## config.mk

```make
export PLATFORM = ihp-sg13g2
export DESIGN_NAME = fp32_to_fp8_e4m3_quantizer_flat
export DESIGN_NICKNAME = d
export VERILOG_FILES = /design/src/rtl/fp32_to_fp8_e4m3_quantizer_if.sv /design/src/rtl/fp32_to_fp8_e4m3_quantizer.sv /design/src/flat_wrapper.sv
export SDC_FILE = /design/constraint.sdc
export NUM_CORES = 1
export LEC_CHECK = 0
export ABC_AREA = 1
export BUFFER_PORTS_ARGS = -buffer_cell sg13g2_buf_2
export CAP_MARGIN = 10
export CORE_AREA = 17 17 195 198
export CTS_CLUSTER_DIAMETER = 50
export DETAILED_ROUTE_END_ITERATION = 16
export DIE_AREA = 0 0 212 215
export SLEW_MARGIN = 10
export SYNTH_ARGS = -nofsm -noshare
export SYNTH_HDL_FRONTEND = slang
export SYNTH_SLANG_ARGS = --single-unit
export TNS_END_PERCENT = 30
```

## constraint.sdc

```tcl
create_clock -name clk -period 3.7 [get_ports clk]
set_input_delay 0.74 -clock clk [delete_from_list [all_inputs] [get_ports clk]]
set_output_delay 0.74 -clock clk [all_outputs]
set_load 0.02 [all_outputs]
```

## src/rtl/fp32_to_fp8_e4m3_quantizer_if.sv

```systemverilog
// ----------------------------------------------------------------------------
// fp32_to_fp8_e4m3_quantizer_if
// Handshake bundle for the FP32 -> FP8 E4M3 quantizer.
//   in_valid  / in_ready / in_data[31:0]  : binary32 input stream
//   out_valid / out_ready / out_data[7:0] : E4M3 result stream
//   out_sat, out_uflow                    : per-result status, aligned to out_data
//   sat_count[15:0]                       : saturating results delivered (sticky at max)
// master = producer/consumer side, slave = quantizer side.
// ----------------------------------------------------------------------------
interface fp32_to_fp8_e4m3_quantizer_if;
   logic        in_valid;
   logic        in_ready;
   logic [31:0] in_data;
   logic        out_valid;
   logic        out_ready;
   logic [7:0]  out_data;
   logic        out_sat;
   logic        out_uflow;
   logic [15:0] sat_count;

   modport master (
      output in_valid, in_data, out_ready,
      input  in_ready, out_valid, out_data, out_sat, out_uflow, sat_count
   );

   modport slave (
      input  in_valid, in_data, out_ready,
      output in_ready, out_valid, out_data, out_sat, out_uflow, sat_count
   );
endinterface

```

## src/rtl/fp32_to_fp8_e4m3_quantizer.sv

```systemverilog
// ----------------------------------------------------------------------------
// fp32_to_fp8_e4m3_quantizer
// 3-stage pipelined binary32 -> E4M3 (bias 7, no Inf/NaN codes, max 480 = 0x7F)
// converter with round-to-nearest-even, saturation and a saturation counter.
//   clk    : rising-edge clock
//   rst_n  : asynchronous active-low reset
//   bus    : slave modport of fp32_to_fp8_e4m3_quantizer_if (valid/ready both
//            sides, result status flags, sat_count)
// Stages: S1 unpack/classify, S2 align/round, S3 pack/saturate. All stages
// advance together whenever S3 is empty or being drained.
// ----------------------------------------------------------------------------
module fp32_to_fp8_e4m3_quantizer (
   input  logic clk,
   input  logic rst_n,
   fp32_to_fp8_e4m3_quantizer_if.slave bus
);

   typedef enum logic [2:0] {
      CLS_ZERO,
      CLS_INF,
      CLS_NAN,
      CLS_NORM,
      CLS_SUB
   } cls_t;

   // ---------------- pipeline state ----------------
   logic        r_s1_valid, r_s2_valid, r_s3_valid;
   logic        r_s1_sign,  r_s2_sign;
   cls_t        r_s1_cls,   r_s2_cls;
   logic [7:0]  r_s1_exp;      // E+7 for the normal path
   logic [4:0]  r_s1_sh;       // subnormal right shift minus one, clamped
   logic [22:0] r_s1_m;
   logic        r_s2_mnz;      // fp32 mantissa nonzero (zero-class underflow)
   logic [7:0]  r_s2_exp;
   logic [2:0]  r_s2_frac;
   logic [7:0]  r_out_data;
   logic        r_out_sat;
   logic        r_out_uflow;
   logic [15:0] r_sat_count;

   logic        w_adv;
   logic        w_out_hs;

   assign w_adv    = !r_s3_valid || bus.out_ready;
   assign w_out_hs = r_s3_valid && bus.out_ready;

   // ---------------- S1: unpack / classify ----------------
   logic [7:0]  w_e;
   logic [22:0] w_m;
   logic [7:0]  w_sh8;
   cls_t        w_cls;

   assign w_e   = bus.in_data[30:23];
   assign w_m   = bus.in_data[22:0];
   // 120-e equals (-6-E)-1; the -1 lets S2 use a 47-bit window with no unused bits
   assign w_sh8 = 8'd120 - w_e;

   always_comb begin
      w_cls = CLS_SUB;
      if (w_e == 8'hFF)        w_cls = (w_m == '0) ? CLS_INF : CLS_NAN;
      else if (w_e == '0)      w_cls = CLS_ZERO;
      else if (w_e >= 8'd121)  w_cls = CLS_NORM;
   end

   // ---------------- S2: align / round ----------------
   logic [46:0] w_t;
   logic [2:0]  w_f3;
   logic        w_g, w_st, w_up;
   logic [3:0]  w_sum;
   logic [7:0]  w_exp2;

   always_comb begin
      // A clamped shift of 24 (true shift 25) already pushes the guard bit out
      // and leaves the hidden one in sticky, which covers every larger shift too.
      w_t = {1'b1, r_s1_m, 23'b0} >> r_s1_sh;
      if (r_s1_cls == CLS_SUB) begin
         w_f3 = w_t[46:44];
         w_g  = w_t[43];
         w_st = |w_t[42:0];
      end else begin
         w_f3 = r_s1_m[22:20];
         w_g  = r_s1_m[19];
         w_st = |r_s1_m[18:0];
      end
      w_up   = w_g && (w_st || w_f3[0]);
      w_sum  = {1'b0, w_f3} + {3'b0, w_up};
      // carry-out moves into the exponent; on the subnormal path 7+1 gives 0x08
      w_exp2 = ((r_s1_cls == CLS_SUB) ? 8'd0 : r_s1_exp) + {7'b0, w_sum[3]};
   end

   // ---------------- S3: pack / saturate ----------------
   logic [7:0] w_data;
   logic       w_sat, w_uf;

   always_comb begin
      w_data = '0;
      w_sat  = 1'b0;
      w_uf   = 1'b0;
      case (r_s2_cls)
         CLS_ZERO: w_uf = r_s2_mnz;
         CLS_INF: begin
            w_data = {r_s2_sign, 7'h7F};
            w_sat  = 1'b1;
         end
         CLS_NAN: begin
            w_data = 8'h7F;
            w_sat  = 1'b1;
         end
         default: begin
            if (r_s2_exp > 8'd15) begin
               w_data = {r_s2_sign, 7'h7F};
               w_sat  = 1'b1;
            end else if ((r_s2_exp == '0) && (r_s2_frac == '0)) begin
               w_uf = 1'b1;
            end else begin
               w_data = {r_s2_sign, r_s2_exp[3:0], r_s2_frac};
            end
         end
      endcase
   end

   // ---------------- registers ----------------
   always_ff @(posedge clk or negedge rst_n) begin
      if (!rst_n) begin
         r_s1_valid  <= 1'b0;
         r_s2_valid  <= 1'b0;
         r_s3_valid  <= 1'b0;
         r_s1_sign   <= 1'b0;
         r_s2_sign   <= 1'b0;
         r_s1_cls    <= CLS_ZERO;
         r_s2_cls    <= CLS_ZERO;
         r_s1_exp    <= '0;
         r_s1_sh     <= '0;
         r_s1_m      <= '0;
         r_s2_mnz    <= 1'b0;
         r_s2_exp    <= '0;
         r_s2_frac   <= '0;
         r_out_data  <= '0;
         r_out_sat   <= 1'b0;
         r_out_uflow <= 1'b0;
         r_sat_count <= '0;
      end else begin
         if (w_adv) begin
            r_s1_valid  <= bus.in_valid;
            r_s1_sign   <= bus.in_data[31];
            r_s1_cls    <= w_cls;
            r_s1_exp    <= w_e - 8'd120;
            r_s1_sh     <= (w_sh8 > 8'd24) ? 5'd24 : w_sh8[4:0];
            r_s1_m      <= w_m;

            r_s2_valid  <= r_s1_valid;
            r_s2_sign   <= r_s1_sign;
            r_s2_cls    <= r_s1_cls;
            r_s2_mnz    <= (r_s1_m != '0);
            r_s2_exp    <= w_exp2;
            r_s2_frac   <= w_sum[2:0];

            r_s3_valid  <= r_s2_valid;
            r_out_data  <= w_data;
            r_out_sat   <= w_sat;
            r_out_uflow <= w_uf;
         end
         if (w_out_hs && r_out_sat && (r_sat_count != '1))
            r_sat_count <= r_sat_count + 16'd1;
      end
   end

   assign bus.in_ready  = w_adv;
   assign bus.out_valid = r_s3_valid;
   assign bus.out_data  = r_out_data;
   assign bus.out_sat   = r_out_sat;
   assign bus.out_uflow = r_out_uflow;
   assign bus.sat_count = r_sat_count;

endmodule
```

## src/flat_wrapper.sv

```systemverilog
// flat-port wrapper written by rule: the top's interface ports become plain ports
module fp32_to_fp8_e4m3_quantizer_flat 
  (clk, rst_n, bus_in_valid, bus_in_data, bus_out_ready, bus_in_ready, bus_out_valid, bus_out_data, bus_out_sat, bus_out_uflow, bus_sat_count);
  fp32_to_fp8_e4m3_quantizer_if bus_i ();
  input  logic clk;
  input  logic rst_n;
  input wire logic [$bits(bus_i.in_valid)-1:0] bus_in_valid;
  input wire logic [$bits(bus_i.in_data)-1:0] bus_in_data;
  input wire logic [$bits(bus_i.out_ready)-1:0] bus_out_ready;
  output wire logic [$bits(bus_i.in_ready)-1:0] bus_in_ready;
  output wire logic [$bits(bus_i.out_valid)-1:0] bus_out_valid;
  output wire logic [$bits(bus_i.out_data)-1:0] bus_out_data;
  output wire logic [$bits(bus_i.out_sat)-1:0] bus_out_sat;
  output wire logic [$bits(bus_i.out_uflow)-1:0] bus_out_uflow;
  output wire logic [$bits(bus_i.sat_count)-1:0] bus_sat_count;
  assign bus_i.in_valid = bus_in_valid;
  assign bus_i.in_data = bus_in_data;
  assign bus_i.out_ready = bus_out_ready;
  assign bus_in_ready = bus_i.in_ready;
  assign bus_out_valid = bus_i.out_valid;
  assign bus_out_data = bus_i.out_data;
  assign bus_out_sat = bus_i.out_sat;
  assign bus_out_uflow = bus_i.out_uflow;
  assign bus_sat_count = bus_i.sat_count;
  fp32_to_fp8_e4m3_quantizer u_core (.clk(clk), .rst_n(rst_n), .bus(bus_i));
endmodule
```

==> run_summary.xml, run 1 <==
<?xml version="1.0" encoding="UTF-8"?>
<metrics>
  <group name="timing">
    <metric name="drv_slew" unit="">0</metric>
    <metric name="setup_viol" unit="">0</metric>
    <metric name="hold_viol" unit="">0</metric>
    <metric name="min_period_over_period" unit="%">54.89</metric>
    <metric name="final.min_clock_period" unit="ns">2.031</metric>
    <metric name="finalSetupTns" unit="ns">0</metric>
    <metric name="worstMarginPinSlew" unit="ns">0.2628</metric>
    <metric name="post-route-worst-setup-slack" unit="ns">1.669</metric>
    <metric name="hold_ws" unit="ns">0.2876</metric>
    <metric name="max_freq" unit="GHz">0.4924</metric>
    <metric name="rsz_0062_raised_after_global_routing" unit="">no</metric>
    <metric name="timing.max_slew.rel_slack" unit="%">89.52</metric>
    <metric name="finalClockSkew" unit="ns">0.01315</metric>
    <metric name="pins_over_their_fanout_limit" unit="">1</metric>
  </group>
  <group name="routing">
    <metric name="detailedRoute.firstIterationViolations" unit="">146</metric>
    <metric name="wirelength" unit="mm">14.79</metric>
    <metric name="drcViolationCount" unit="">0</metric>
    <metric name="vias_per_cell" unit="">5.789</metric>
    <metric name="wirelength_metal2" unit="mm">7.829</metric>
    <metric name="avgRoutedWirePerCell" unit="um">23.43</metric>
    <metric name="route.metal3.wl" unit="mm">6.691</metric>
    <metric name="detailroute.wirelength.metal4" unit="um">265</metric>
    <metric name="num_vias" unit="">3653</metric>
    <metric name="antenna_violation_net_count_after_detailed_routing" unit="">0</metric>
    <metric name="drt-pass1-iter-count" unit="">4</metric>
  </group>
  <group name="layout">
    <metric name="drive_above_1_share" unit="%">14.10</metric>
    <metric name="num-nets-final" unit="">658</metric>
    <metric name="num_antenna_cells" unit="">0</metric>
    <metric name="p_r_area_growth_vs_syn" unit="%">18.43</metric>
    <metric name="layout_common_cells" unit="">inv_1 (93), dfrbpq_1 (85), nand2_1 (81), nor2_1 (65), buf_2 (64)</metric>
    <metric name="final_cell_count_no_fill" unit="">631</metric>
    <metric name="filler_cell_count" unit="">2120</metric>
    <metric name="mostFrequentLayoutCell" unit="">inv_1</metric>
    <metric name="final_util" unit="%">29.37</metric>
  </group>
  <group name="global_route">
    <metric name="grt_first_pass_wirelength" unit="mm">23.34</metric>
    <metric name="globalRouteOverflowTotal" unit="">0</metric>
    <metric name="number_of_antenna_violations_at_the_first_check_in_global_routing" unit="">0</metric>
    <metric name="grt_start_max_net_pins" unit="">17</metric>
    <metric name="number_of_global_route_vias_before_repair" unit="">3724</metric>
    <metric name="track_usage" unit="%">4.468</metric>
  </group>
  <group name="logic_synthesis">
    <metric name="synth_top_cell_by_area" unit="">dfrbpq_1</metric>
    <metric name="syn-instance-count" unit="">522</metric>
    <metric name="synthesis.area_per_instance" unit="sq um">14.99</metric>
    <metric name="synth_largest_type_area_fraction" unit="%">53.21</metric>
    <metric name="netlist-cell-type-count" unit="">28</metric>
    <metric name="yosysWarningCount" unit="">1</metric>
    <metric name="netlist_area" unit="sq um">7826</metric>
    <metric name="seq_area_frac_synth" unit="%">53.21</metric>
    <metric name="synth_fp_nets" unit="">558</metric>
    <metric name="synth_area_leaders" unit="">dfrbpq_1 (53%), nand2_1 (7.5%), nor2_1 (6.0%)</metric>
    <metric name="synth.ff_latch_count" unit="">85</metric>
  </group>
  <group name="clock_tree">
    <metric name="tritoncts.num_buffers" unit="">17</metric>
    <metric name="cts_htree_levels" unit="">4</metric>
    <metric name="cts.sink_count" unit="">85</metric>
    <metric name="ctsRootBufferMaster" unit="">buf_8</metric>
    <metric name="clk_latency" unit="ns">0.30</metric>
    <metric name="cts-hold-fix-buffers" unit="">0</metric>
    <metric name="cts.clk_slew.worst_paths" unit="ns">0.03</metric>
    <metric name="post-cts-setup-buffers" unit="">0</metric>
    <metric name="post_cts.resized_instances" unit="">0</metric>
    <metric name="cts_tree" unit="">done</metric>
    <metric name="cts-root-to-sink-buffers" unit="">2</metric>
  </group>
  <group name="critical_path">
    <metric name="required" unit="ns">2.96</metric>
    <metric name="worstRegToRegCells" unit="">15</metric>
    <metric name="cp_data_arrival_time" unit="ns">1.29</metric>
    <metric name="crit_path_end_kind" unit="">output pin</metric>
    <metric name="critical_path_class" unit="">in2out</metric>
    <metric name="crit_path_max_fanout" unit="">6</metric>
    <metric name="start_kind" unit="">primary input</metric>
  </group>
  <group name="placed_design">
    <metric name="finalWeightedCongestion" unit="">0.4818</metric>
    <metric name="dp.final_hpwl" unit="mm">11.83</metric>
    <metric name="portbufs" unit="">63</metric>
    <metric name="placement.setup.worst_slack" unit="ns">1.663</metric>
    <metric name="place_inst" unit="">603</metric>
  </group>
  <group name="run_status">
    <metric name="result_of_the_run" unit="">finished, violations left</metric>
    <metric name="failed_checks" unit="">fanout limit</metric>
  </group>
  <group name="floorplan">
    <metric name="io_pins" unit="">64</metric>
    <metric name="nWellTaps" unit="">0</metric>
    <metric name="floorplan.core_area" unit="sq um">31550</metric>
    <metric name="dieHeight" unit="um">215</metric>
    <metric name="start_util" unit="%">24.80</metric>
    <metric name="core.rowCount" unit="">47</metric>
    <metric name="floorplan.die_area" unit="sq um">45580</metric>
    <metric name="chipWidth" unit="um">212</metric>
  </group>
  <group name="pwr">
    <metric name="power_per_cell_area" unit="nW/um^2">335.6</metric>
    <metric name="p_leak" unit="nW">1440</metric>
    <metric name="worst_ir_drop_vdd" unit="mV">6.012</metric>
  </group>
  <group name="run">
    <metric name="max_cap_viol_count" unit="">0</metric>
  </group>
  <group name="hold_path">
    <metric name="min_path_cells" unit="">1</metric>
    <metric name="hold_path.class" unit="">reg2reg</metric>
  </group>
</metrics>
[worst paths after layout]
path                                               end  slack, ns              start
min in group asynchronous       u_core.bus.out_data[7]       0.67              rst_n
worst max-delay path                      bus_in_ready       1.67      bus_out_ready
worst min-delay path              u_core.bus.out_valid       0.29  u_core.r_s2_valid
worst max register to register      u_core.r_s2_exp[7]       1.86  u_core.r_s1_sh[0]
worst min register to register    u_core.bus.out_valid       0.29  u_core.r_s2_valid
max in group asynchronous             u_core.r_s1_m[1]       2.09              rst_n
[through the flow]
stage | total power, mW | cell area [sq um]
after floorplan | 1.976 | 7826
after detailed placement | 2.175 | 8459
after global placement | 2.165 | 8459
after CTS | 3.142 | 9268
after global routing | 3.260 | 9268
final | 3.110 | 9268
[cells in the mapped netlist, drive strengths merged]
cell type   n
a21o        2
nor3       10
nand3b      3
a221oi      1
o21ai      36
xnor2      11
inv        84
nor2b       1
and3        1
buf        19
a21oi      49
nand2      83
nor4       13
nand4      11
nand2b      5
nand3      18
a22oi      13
and2        6
mux2        4
dfrbpq     85
nor2       67
[registers in the layout, indices dropped and copies added (netlist names), 3 cells and up]
| register | count |
|---|---|
| u_core.bus.out_data | 8 |
| u_core.bus.sat_count | 16 |
| u_core.r_s1_cls | 3 |
| u_core.r_s1_exp | 8 |
| u_core.r_s1_m | 23 |
| u_core.r_s1_sh | 5 |
| u_core.r_s2_cls | 3 |
| u_core.r_s2_exp | 8 |
| u_core.r_s2_frac | 3 |
[routing by layer]
layer / track usage (%) / part of all wire, %
Metal2: 11.43 / 53
Metal3: 6.962 / 45
Metal4: 0 / 1.8
Metal5: 0 / 0
[worst max-delay path: stages]
cell and delay [ns]:
buf_2 0.06, nor2_1 0.19, inv_1 0.15, buf_2 0.14
[kinds of logic (layout without fill, tap and decap cells)]
kind of cell           after synthesis  after routing  share of synthesized area (%)
AO/OA/AOI/OAI                      101            101                          12.17
flip-flops                          85             85                          53.21
XOR/XNOR                            11             11                          2.040
AND/OR/NAND/NOR                    218            218                          22.91
multiplexers                         4              4                         0.9275
buffers and inverters              103            212                          8.742
[final cells by class]
cell class	count	area (sq um)	area share (%)
flip-flops and latches	85	4164	44.93
repair buffers	100	841.9	9.084
clock inverters	11	59.88	0.6460
inverters	84	475.4	5.129
clock buffers	17	749.3	8.085
multi-input cells	334	2977	32.13
[where the power goes]
part	internal, mW	total [mW]	switching (mW)
Combinational	0.199	0.537	0.338
Clock	0.655	0.954	0.298
Sequential	1.53	1.62	0.0895
Total	2.38	3.11	0.726
Power figures use the tool's default switching activity.
==> run 2: changes to the inputs <==
--- a/config.mk
+++ b/config.mk
@@ -5,13 +5,13 @@
 export SDC_FILE = /design/constraint.sdc
 export NUM_CORES = 1
 export LEC_CHECK = 0
-export ABC_AREA = 1
+export ABC_AREA = 0
 export BUFFER_PORTS_ARGS = -buffer_cell sg13g2_buf_2
 export CAP_MARGIN = 10
-export CORE_AREA = 17 17 195 198
+export CORE_AREA = 17 17 194 197
 export CTS_CLUSTER_DIAMETER = 50
 export DETAILED_ROUTE_END_ITERATION = 16
-export DIE_AREA = 0 0 212 215
+export DIE_AREA = 0 0 211 214
 export SLEW_MARGIN = 10
 export SYNTH_ARGS = -nofsm -noshare
 export SYNTH_HDL_FRONTEND = slang
==> constraint.sdc (replaced) <==
create_clock -name clk -period 1.85 [get_ports clk]
set_input_delay 0.37 -clock clk [delete_from_list [all_inputs] [get_ports clk]]
set_output_delay 0.37 -clock clk [all_outputs]
set_load 0.02 [all_outputs]
==> run_summary.xml, run 2 <==
<?xml version="1.0" encoding="UTF-8"?>
<metrics>
  <group name="run_status">
    <metric name="result_of_the_run" unit="">finished, violations left</metric>
    <metric name="failed_checks" unit="">fanout limit</metric>
  </group>
  <group name="floorplan">
    <metric name="start_util" unit="%">24.44</metric>
    <metric name="floorplan.core_area" unit="sq um">31380</metric>
    <metric name="io_pins" unit="">64</metric>
    <metric name="nWellTaps" unit="">0</metric>
    <metric name="core.rowCount" unit="">47</metric>
    <metric name="dieHeight" unit="um">214</metric>
    <metric name="chipWidth" unit="um">211</metric>
    <metric name="floorplan.die_area" unit="sq um">45150</metric>
  </group>
  <group name="logic_synthesis">
    <metric name="synth.ff_latch_count" unit="">85</metric>
    <metric name="yosys.cell_count.top_type" unit="">dfrbpq_1</metric>
    <metric name="netlist-cell-type-count" unit="">29</metric>
    <metric name="netlist_area" unit="sq um">7669</metric>
    <metric name="synth_largest_type_area_fraction" unit="%">54.30</metric>
    <metric name="synth_top_cell_by_area" unit="">dfrbpq_1</metric>
    <metric name="synth_area_leaders" unit="">dfrbpq_1 (54%), mux2_1 (8.5%), nand2_1 (4.3%)</metric>
    <metric name="synthesis.area_per_instance" unit="sq um">18.30</metric>
    <metric name="yosysWarningCount" unit="">1</metric>
    <metric name="postSynth.topFlopCell" unit="">dfrbpq_1</metric>
    <metric name="seq_area_frac_synth" unit="%">54.30</metric>
    <metric name="synth_fp_nets" unit="">455</metric>
    <metric name="post_synth_most_frequent_cells" unit="">dfrbpq_1 (85), nand2_1 (45), mux2_1 (36)</metric>
    <metric name="syn-instance-count" unit="">419</metric>
  </group>
  <group name="timing">
    <metric name="max_freq" unit="GHz">0.6840</metric>
    <metric name="pins_over_their_fanout_limit" unit="">1</metric>
    <metric name="setup_viol" unit="">0</metric>
    <metric name="min_period_over_period" unit="%">79.03</metric>
    <metric name="final.min_clock_period" unit="ns">1.462</metric>
    <metric name="worstMarginPinSlew" unit="ns">0.3514</metric>
    <metric name="timing.max_slew.rel_slack" unit="%">85.99</metric>
    <metric name="rsz_0062_raised_after_global_routing" unit="">no</metric>
    <metric name="hold_viol" unit="">0</metric>
    <metric name="drv_slew" unit="">0</metric>
    <metric name="finalClockSkew" unit="ns">0.007711</metric>
    <metric name="finalSetupTns" unit="ns">0</metric>
    <metric name="hold_ws" unit="ns">0.2641</metric>
  </group>
  <group name="critical_path">
    <metric name="cp_data_arrival_time" unit="ns">1.64</metric>
    <metric name="crit_path_top_delay_cell" unit="">nand4_1</metric>
    <metric name="start_kind" unit="">flip-flop</metric>
    <metric name="crit_path_end_kind" unit="">flip-flop</metric>
    <metric name="crit_path_max_fanout" unit="">8</metric>
    <metric name="crit_path_max_incr_delay" unit="ns">0.25</metric>
    <metric name="critical_path_class" unit="">reg2reg</metric>
    <metric name="timing.critical_path.cells" unit="">nor4_2 &gt; nand4_1 &gt; and2_1 &gt; a221oi_1 &gt; xor2_1 &gt; a21oi_1</metric>
    <metric name="required" unit="ns">2.02</metric>
  </group>
  <group name="routing">
    <metric name="route.metal3.wl" unit="mm">6.971</metric>
    <metric name="detailedRoute.firstIterationViolations" unit="">114</metric>
    <metric name="num_vias" unit="">3200</metric>
    <metric name="avgRoutedWirePerCell" unit="um">28.15</metric>
    <metric name="drcViolationCount" unit="">0</metric>
    <metric name="vias_per_cell" unit="">6.095</metric>
    <metric name="drt-pass1-iter-count" unit="">4</metric>
    <metric name="antenna_violation_net_count_after_detailed_routing" unit="">0</metric>
    <metric name="detailroute.wirelength.metal4" unit="um">157</metric>
    <metric name="wirelength_metal2" unit="mm">7.651</metric>
    <metric name="wirelength" unit="mm">14.78</metric>
  </group>
  <group name="layout">
    <metric name="mostFrequentLayoutCell" unit="">dfrbpq_1</metric>
    <metric name="num_antenna_cells" unit="">0</metric>
    <metric name="multi_input_comb_area" unit="sq um">3170</metric>
    <metric name="final_cell_count_no_fill" unit="">525</metric>
    <metric name="sequential_cell_area" unit="sq um">4164</metric>
    <metric name="layout_common_cells" unit="">dfrbpq_1 (85), buf_2 (65), nand2_1 (45), mux2_1 (36), buf_1 (36)</metric>
    <metric name="final_design_area_no_fill" unit="sq um">9119</metric>
    <metric name="filler_cell_count" unit="">2099</metric>
    <metric name="drive_above_1_share" unit="%">16.19</metric>
    <metric name="num-nets-final" unit="">552</metric>
    <metric name="largest_register_ffs" unit="">23</metric>
    <metric name="top_register" unit="">u_core.r_s1_m</metric>
    <metric name="p_r_area_growth_vs_syn" unit="%">18.90</metric>
  </group>
  <group name="clock_tree">
    <metric name="cts.clk_slew.worst_paths" unit="ns">0.03</metric>
    <metric name="cts.sink_count" unit="">85</metric>
    <metric name="cts-root-to-sink-buffers" unit="">2</metric>
    <metric name="ctsRootBufferMaster" unit="">buf_8</metric>
    <metric name="clk_latency" unit="ns">0.30</metric>
    <metric name="tritoncts.num_buffers" unit="">17</metric>
    <metric name="post-cts-setup-buffers" unit="">0</metric>
    <metric name="cts_htree_levels" unit="">4</metric>
    <metric name="post_cts.resized_instances" unit="">0</metric>
    <metric name="cts_tree" unit="">done</metric>
    <metric name="cts-hold-fix-buffers" unit="">0</metric>
  </group>
  <group name="hold_path">
    <metric name="hold_path.class" unit="">in2reg</metric>
  </group>
  <group name="global_route">
    <metric name="globalRouteOverflowTotal" unit="">0</metric>
    <metric name="track_usage" unit="%">4.607</metric>
    <metric name="number_of_global_route_vias_before_repair" unit="">3470</metric>
    <metric name="number_of_antenna_violations_at_the_first_check_in_global_routing" unit="">0</metric>
    <metric name="grt_start_max_net_pins" unit="">17</metric>
    <metric name="grt_first_pass_wirelength" unit="mm">23.24</metric>
  </group>
  <group name="placed_design">
    <metric name="finalWeightedCongestion" unit="">0.4854</metric>
    <metric name="dp.final_hpwl" unit="mm">11.98</metric>
    <metric name="portbufs" unit="">63</metric>
    <metric name="placement.cell_area" unit="sq um">8310</metric>
    <metric name="place_inst" unit="">497</metric>
  </group>
  <group name="pwr">
    <metric name="p_leak" unit="nW">1440</metric>
    <metric name="worst_ir_drop_vdd" unit="mV">6.779</metric>
    <metric name="power_per_cell_area" unit="nW/um^2">671.6</metric>
  </group>
  <group name="run">
    <metric name="max_cap_viol_count" unit="">0</metric>
  </group>
</metrics>
[run 2: cell types whose count changed in the layout (fill, tap and decap cells not counted), moves of 5 or more]
cell,change
a21oi_1,-35
mux2_1,+32
xor2_1,+9
o21ai_1,-9
xnor2_1,+7
inv_1,-59
and3_1,+5
a221oi_1,+7
nand2_1,-36
nor2b_1,+7
nor2_1,-46
or2_1,+10
[run 2: logic make-up after synthesis]
logic type / Yosys count / synth area share [%]
and+or+nand+nor: 158 / 18.69
DFF: 85 / 54.30
AOI/OAI and AO/OA: 67 / 9.007
buffers and inverters: 46 / 4.377
muxes: 36 / 8.517
xor gates and xnor gates: 27 / 5.110
[run 2: through the flow]
| stage | util (%) | power, mW | setup slack, ns |
|---|---|---|---|
| 2_1_floorplan | - | 3.868 | 0.5871 |
| 4_1_cts | 29.06 | 6.192 | 0.3740 |
| 3_5_place_dp | 26.48 | 4.272 | 0.3913 |
| 5_1_grt | 29.06 | 6.409 | 0.2080 |
| 6_report | 29.06 | 6.124 | 0.3880 |
| 3_3_place_gp | 26.48 | 4.259 | 0.4371 |
[run 2: area by class of cell]
cell class                 instances  share of cell area (%)
clock buffer                      17                   8.217
clock inverter                    11                  0.6566
sequential                        85                   45.66
multi-input combinational        288                   34.76
inverter                          23                   1.373
timing repair buffer             101                   9.331
[run 2: metal layers]
metal   GRT usage, %  vias to the layer above  share of wire (%)
Metal5             0                        -                  0
Metal4             0                        0                1.1
Metal3         7.642                       40                 47
Metal2         11.19                     1422                 52
Metal1             -                     1738                  -
[run 2: final timing paths]
kind,startpoint,endpoint,slack (ns),depth (start not counted)
max,u_core.r_s1_sh[1],u_core.r_s2_exp[0],0.39,6
min,bus_in_data[31],u_core.r_s1_sign,0.26,2
max reg2reg,u_core.r_s1_sh[1],u_core.r_s2_exp[0],0.39,6
min reg2reg,u_core.r_s2_valid,u_core.bus.out_valid,0.28,1
max in group asynchronous,rst_n,u_core.bus.out_sat,1.02,3
min in group asynchronous,rst_n,u_core.r_s1_exp[1],0.29,1
[run 2: worst max-delay path: cells and delay by family, from the launching register on]
family / cells / cell delay, ns
compound gates: 2 / 0.32
xor+xnor: 1 / 0.19
flops: 1 / 0.24
simple gates: 3 / 0.58
[run 2: power breakdown]
group	switching, mW	total [mW]	internal (mW)
registers	0.233	3.27	3.04
logic	0.518	0.956	0.438
clock network	0.585	1.90	1.31
==> run 3: changes to the inputs <==
==> constraint.sdc (replaced) <==
create_clock -name clk -period 1.4 [get_ports clk]
set_input_delay 0.28 -clock clk [delete_from_list [all_inputs] [get_ports clk]]
set_output_delay 0.28 -clock clk [all_outputs]
set_load 0.02 [all_outputs]
==> run_summary.xml, run 3 (synthesis gave the netlist of run 2 again) <==
<?xml version="1.0" encoding="UTF-8"?>
<metrics>
  <group name="run_status">
    <metric name="result_of_the_run" unit="">finished, violations left</metric>
    <metric name="failed_checks" unit="">fanout limit</metric>
  </group>
  <group name="hold_path">
    <metric name="hold_path.class" unit="">in2reg</metric>
    <metric name="min_path_cells" unit="">3</metric>
    <metric name="worst_hold_path.endpoint" unit="">u_core.r_s1_m[10]</metric>
    <metric name="min_from" unit="">bus_in_data[10]</metric>
  </group>
  <group name="timing">
    <metric name="setup_viol" unit="">0</metric>
    <metric name="min_period_over_period" unit="%">92.09</metric>
    <metric name="hold_viol" unit="">0</metric>
    <metric name="timing.max_slew.rel_slack" unit="%">88.23</metric>
    <metric name="worstMarginPinSlew" unit="ns">0.2952</metric>
    <metric name="finalClockSkew" unit="ns">0.003072</metric>
    <metric name="pins_over_their_fanout_limit" unit="">1</metric>
    <metric name="rsz_0062_raised_after_global_routing" unit="">yes</metric>
    <metric name="max_freq" unit="GHz">0.7756</metric>
    <metric name="final.min_clock_period" unit="ns">1.289</metric>
    <metric name="drv_slew" unit="">0</metric>
  </group>
  <group name="floorplan">
    <metric name="core.rowCount" unit="">47</metric>
    <metric name="floorplan.core_area" unit="sq um">31380</metric>
    <metric name="chipWidth" unit="um">211</metric>
    <metric name="start_util" unit="%">24.44</metric>
    <metric name="dieHeight" unit="um">214</metric>
    <metric name="floorplan.die_area" unit="sq um">45150</metric>
    <metric name="nWellTaps" unit="">0</metric>
    <metric name="io_pins" unit="">64</metric>
  </group>
  <group name="clock_tree">
    <metric name="cts.clk_slew.worst_paths" unit="ns">0.03</metric>
    <metric name="ctsRootBufferMaster" unit="">buf_8</metric>
    <metric name="tritoncts.num_buffers" unit="">17</metric>
    <metric name="cts-hold-fix-buffers" unit="">0</metric>
    <metric name="cts_tree" unit="">done</metric>
    <metric name="clk_latency" unit="ns">0.30</metric>
    <metric name="post-cts-setup-buffers" unit="">0</metric>
    <metric name="cts.sink_count" unit="">85</metric>
    <metric name="cts_htree_levels" unit="">4</metric>
    <metric name="cts-root-to-sink-buffers" unit="">2</metric>
  </group>
  <group name="routing">
    <metric name="detailedRoute.firstIterationViolations" unit="">140</metric>
    <metric name="drcViolationCount" unit="">0</metric>
    <metric name="vias_per_cell" unit="">6.076</metric>
    <metric name="drt-pass1-iter-count" unit="">5</metric>
    <metric name="wirelength" unit="mm">15.03</metric>
    <metric name="avgRoutedWirePerCell" unit="um">28.05</metric>
    <metric name="num_vias" unit="">3257</metric>
    <metric name="antenna_violation_net_count_after_detailed_routing" unit="">0</metric>
  </group>
  <group name="layout">
    <metric name="mostFrequentLayoutCell" unit="">dfrbpq_1</metric>
    <metric name="p_r_area_growth_vs_syn" unit="%">20.61</metric>
    <metric name="drive_above_1_share" unit="%">18.84</metric>
    <metric name="top_register" unit="">u_core.r_s1_m</metric>
    <metric name="num-nets-final" unit="">563</metric>
    <metric name="layout_common_cells" unit="">dfrbpq_1 (84), buf_2 (73), nand2_1 (45), buf_1 (37), mux2_1 (36)</metric>
    <metric name="final_util" unit="%">29.48</metric>
    <metric name="final_cell_count_no_fill" unit="">536</metric>
    <metric name="largest_register_ffs" unit="">23</metric>
    <metric name="num_antenna_cells" unit="">0</metric>
  </group>
  <group name="global_route">
    <metric name="number_of_antenna_violations_at_the_first_check_in_global_routing" unit="">0</metric>
    <metric name="globalRouteOverflowTotal" unit="">0</metric>
    <metric name="grt_start_max_net_pins" unit="">17</metric>
    <metric name="track_usage" unit="%">4.667</metric>
    <metric name="number_of_global_route_vias_before_repair" unit="">3489</metric>
    <metric name="grt_first_pass_wirelength" unit="mm">23.66</metric>
  </group>
  <group name="placed_design">
    <metric name="dp.final_hpwl" unit="mm">12.06</metric>
    <metric name="finalWeightedCongestion" unit="">0.4838</metric>
    <metric name="portbufs" unit="">63</metric>
    <metric name="place_inst" unit="">508</metric>
  </group>
  <group name="critical_path">
    <metric name="worstRegToRegCells" unit="">7</metric>
    <metric name="crit_path_end_kind" unit="">flip-flop</metric>
    <metric name="cp_data_arrival_time" unit="ns">1.46</metric>
    <metric name="required" unit="ns">1.57</metric>
    <metric name="regToRegEndpoint" unit="">u_core.r_s2_exp[0]</metric>
    <metric name="startpoint_of_the_most_critical_register_to_register_path" unit="">u_core.r_s1_sh[1]</metric>
    <metric name="crit_path_max_fanout" unit="">8</metric>
    <metric name="start_kind" unit="">flip-flop</metric>
    <metric name="critical_path_class" unit="">reg2reg</metric>
    <metric name="ff2ff_setup_slack" unit="ns">0.11</metric>
  </group>
  <group name="run">
    <metric name="max_cap_viol_count" unit="">0</metric>
  </group>
  <group name="pwr">
    <metric name="p_leak" unit="nW">1437</metric>
    <metric name="worst_ir_drop_vdd" unit="mV">8.845</metric>
    <metric name="power_per_cell_area" unit="nW/um^2">880.7</metric>
  </group>
</metrics>
## run 3: changes by cell type in the layout (fill, tap and decap cells not counted), sizes merged
cell and delta:
buf +11
## run 3: per-layer routing
layer	track usage [%]	routed length, um	vias up	part of all wire (%)
Metal2	11.07	7764	1471	52
Metal4	0	112	0	0.74
Metal3	7.944	7157	27	48
Metal5	0	0	-	0
Metal1	-	-	1759	-
## run 3: worst max path at each step
stage | startpoint | end | slack, ns | cells after the start
after global placement | u_core.r_s1_sh[4] | u_core.r_s2_exp[6] | 0.09 | 7
after CTS | u_core.bus.sat_count[0] | u_core.bus.sat_count[11] | 0.08 | 6
after detailed placement | bus_out_ready | u_core.r_s1_m[17] | 0.07 | 6
after floorplan | u_core.r_s1_sh[1] | u_core.r_s2_exp[0] | 0.14 | 8
after global routing | u_core.r_s1_sh[1] | u_core.r_s2_exp[1] | -0.005 | 7
final | u_core.r_s1_sh[1] | u_core.r_s2_exp[0] | 0.11 | 7
## run 3: layout make-up
| type | instances | area [sq um] |
|---|---|---|
| sequential | 85 | 4166 |
| clock inverter | 11 | 59.88 |
| clock buffer | 17 | 749.3 |
| fill | 2087 | 22130 |
| multi-input combinational | 288 | 3188 |
| inverter | 23 | 127.0 |
| timing repair buffer | 112 | 959.8 |
## run 3: power by group
part           switching (mW)  internal, mW
combinational           0.705         0.604
sequential              0.309          4.02
clock                   0.779          1.73
## run 3: timing repair
| item | CTS | global route |
|---|---|---|
| setup endpoints to repair | 1 | 9 |
| resized for setup | 2 | 6 |
| pin swaps | 0 | 3 |
## run 3: per-stage QoR
stage / setup TNS [ns] / area (sq um) / worst slack [ns] / total power, mW / hold WS (ns)
2_1_floorplan: 0 / 7669 / 0.1433 / 5.112 / 0.2621
3_3_place_gp: 0 / 8415 / 0.08692 / 5.657 / 0.2753
3_5_place_dp: 0 / 8415 / 0.07251 / 5.674 / 0.2797
4_1_cts: 0 / 9230 / 0.08147 / 8.206 / 0.1530
5_1_grt: -0.005323 / 9250 / -0.005323 / 8.509 / 0.1465
6_report: 0 / 9250 / 0.1108 / 8.146 / 0.1679
## run 3: critical path: stages (launching register included)
cell and delay (ns):
dfrbpq_1 0.25, mux2_1 0.16, mux2_1 0.11, nand3_1 0.11
a221oi_1 0.20, buf_2 0.15, xor2_1 0.11, a21oi_1 0.07
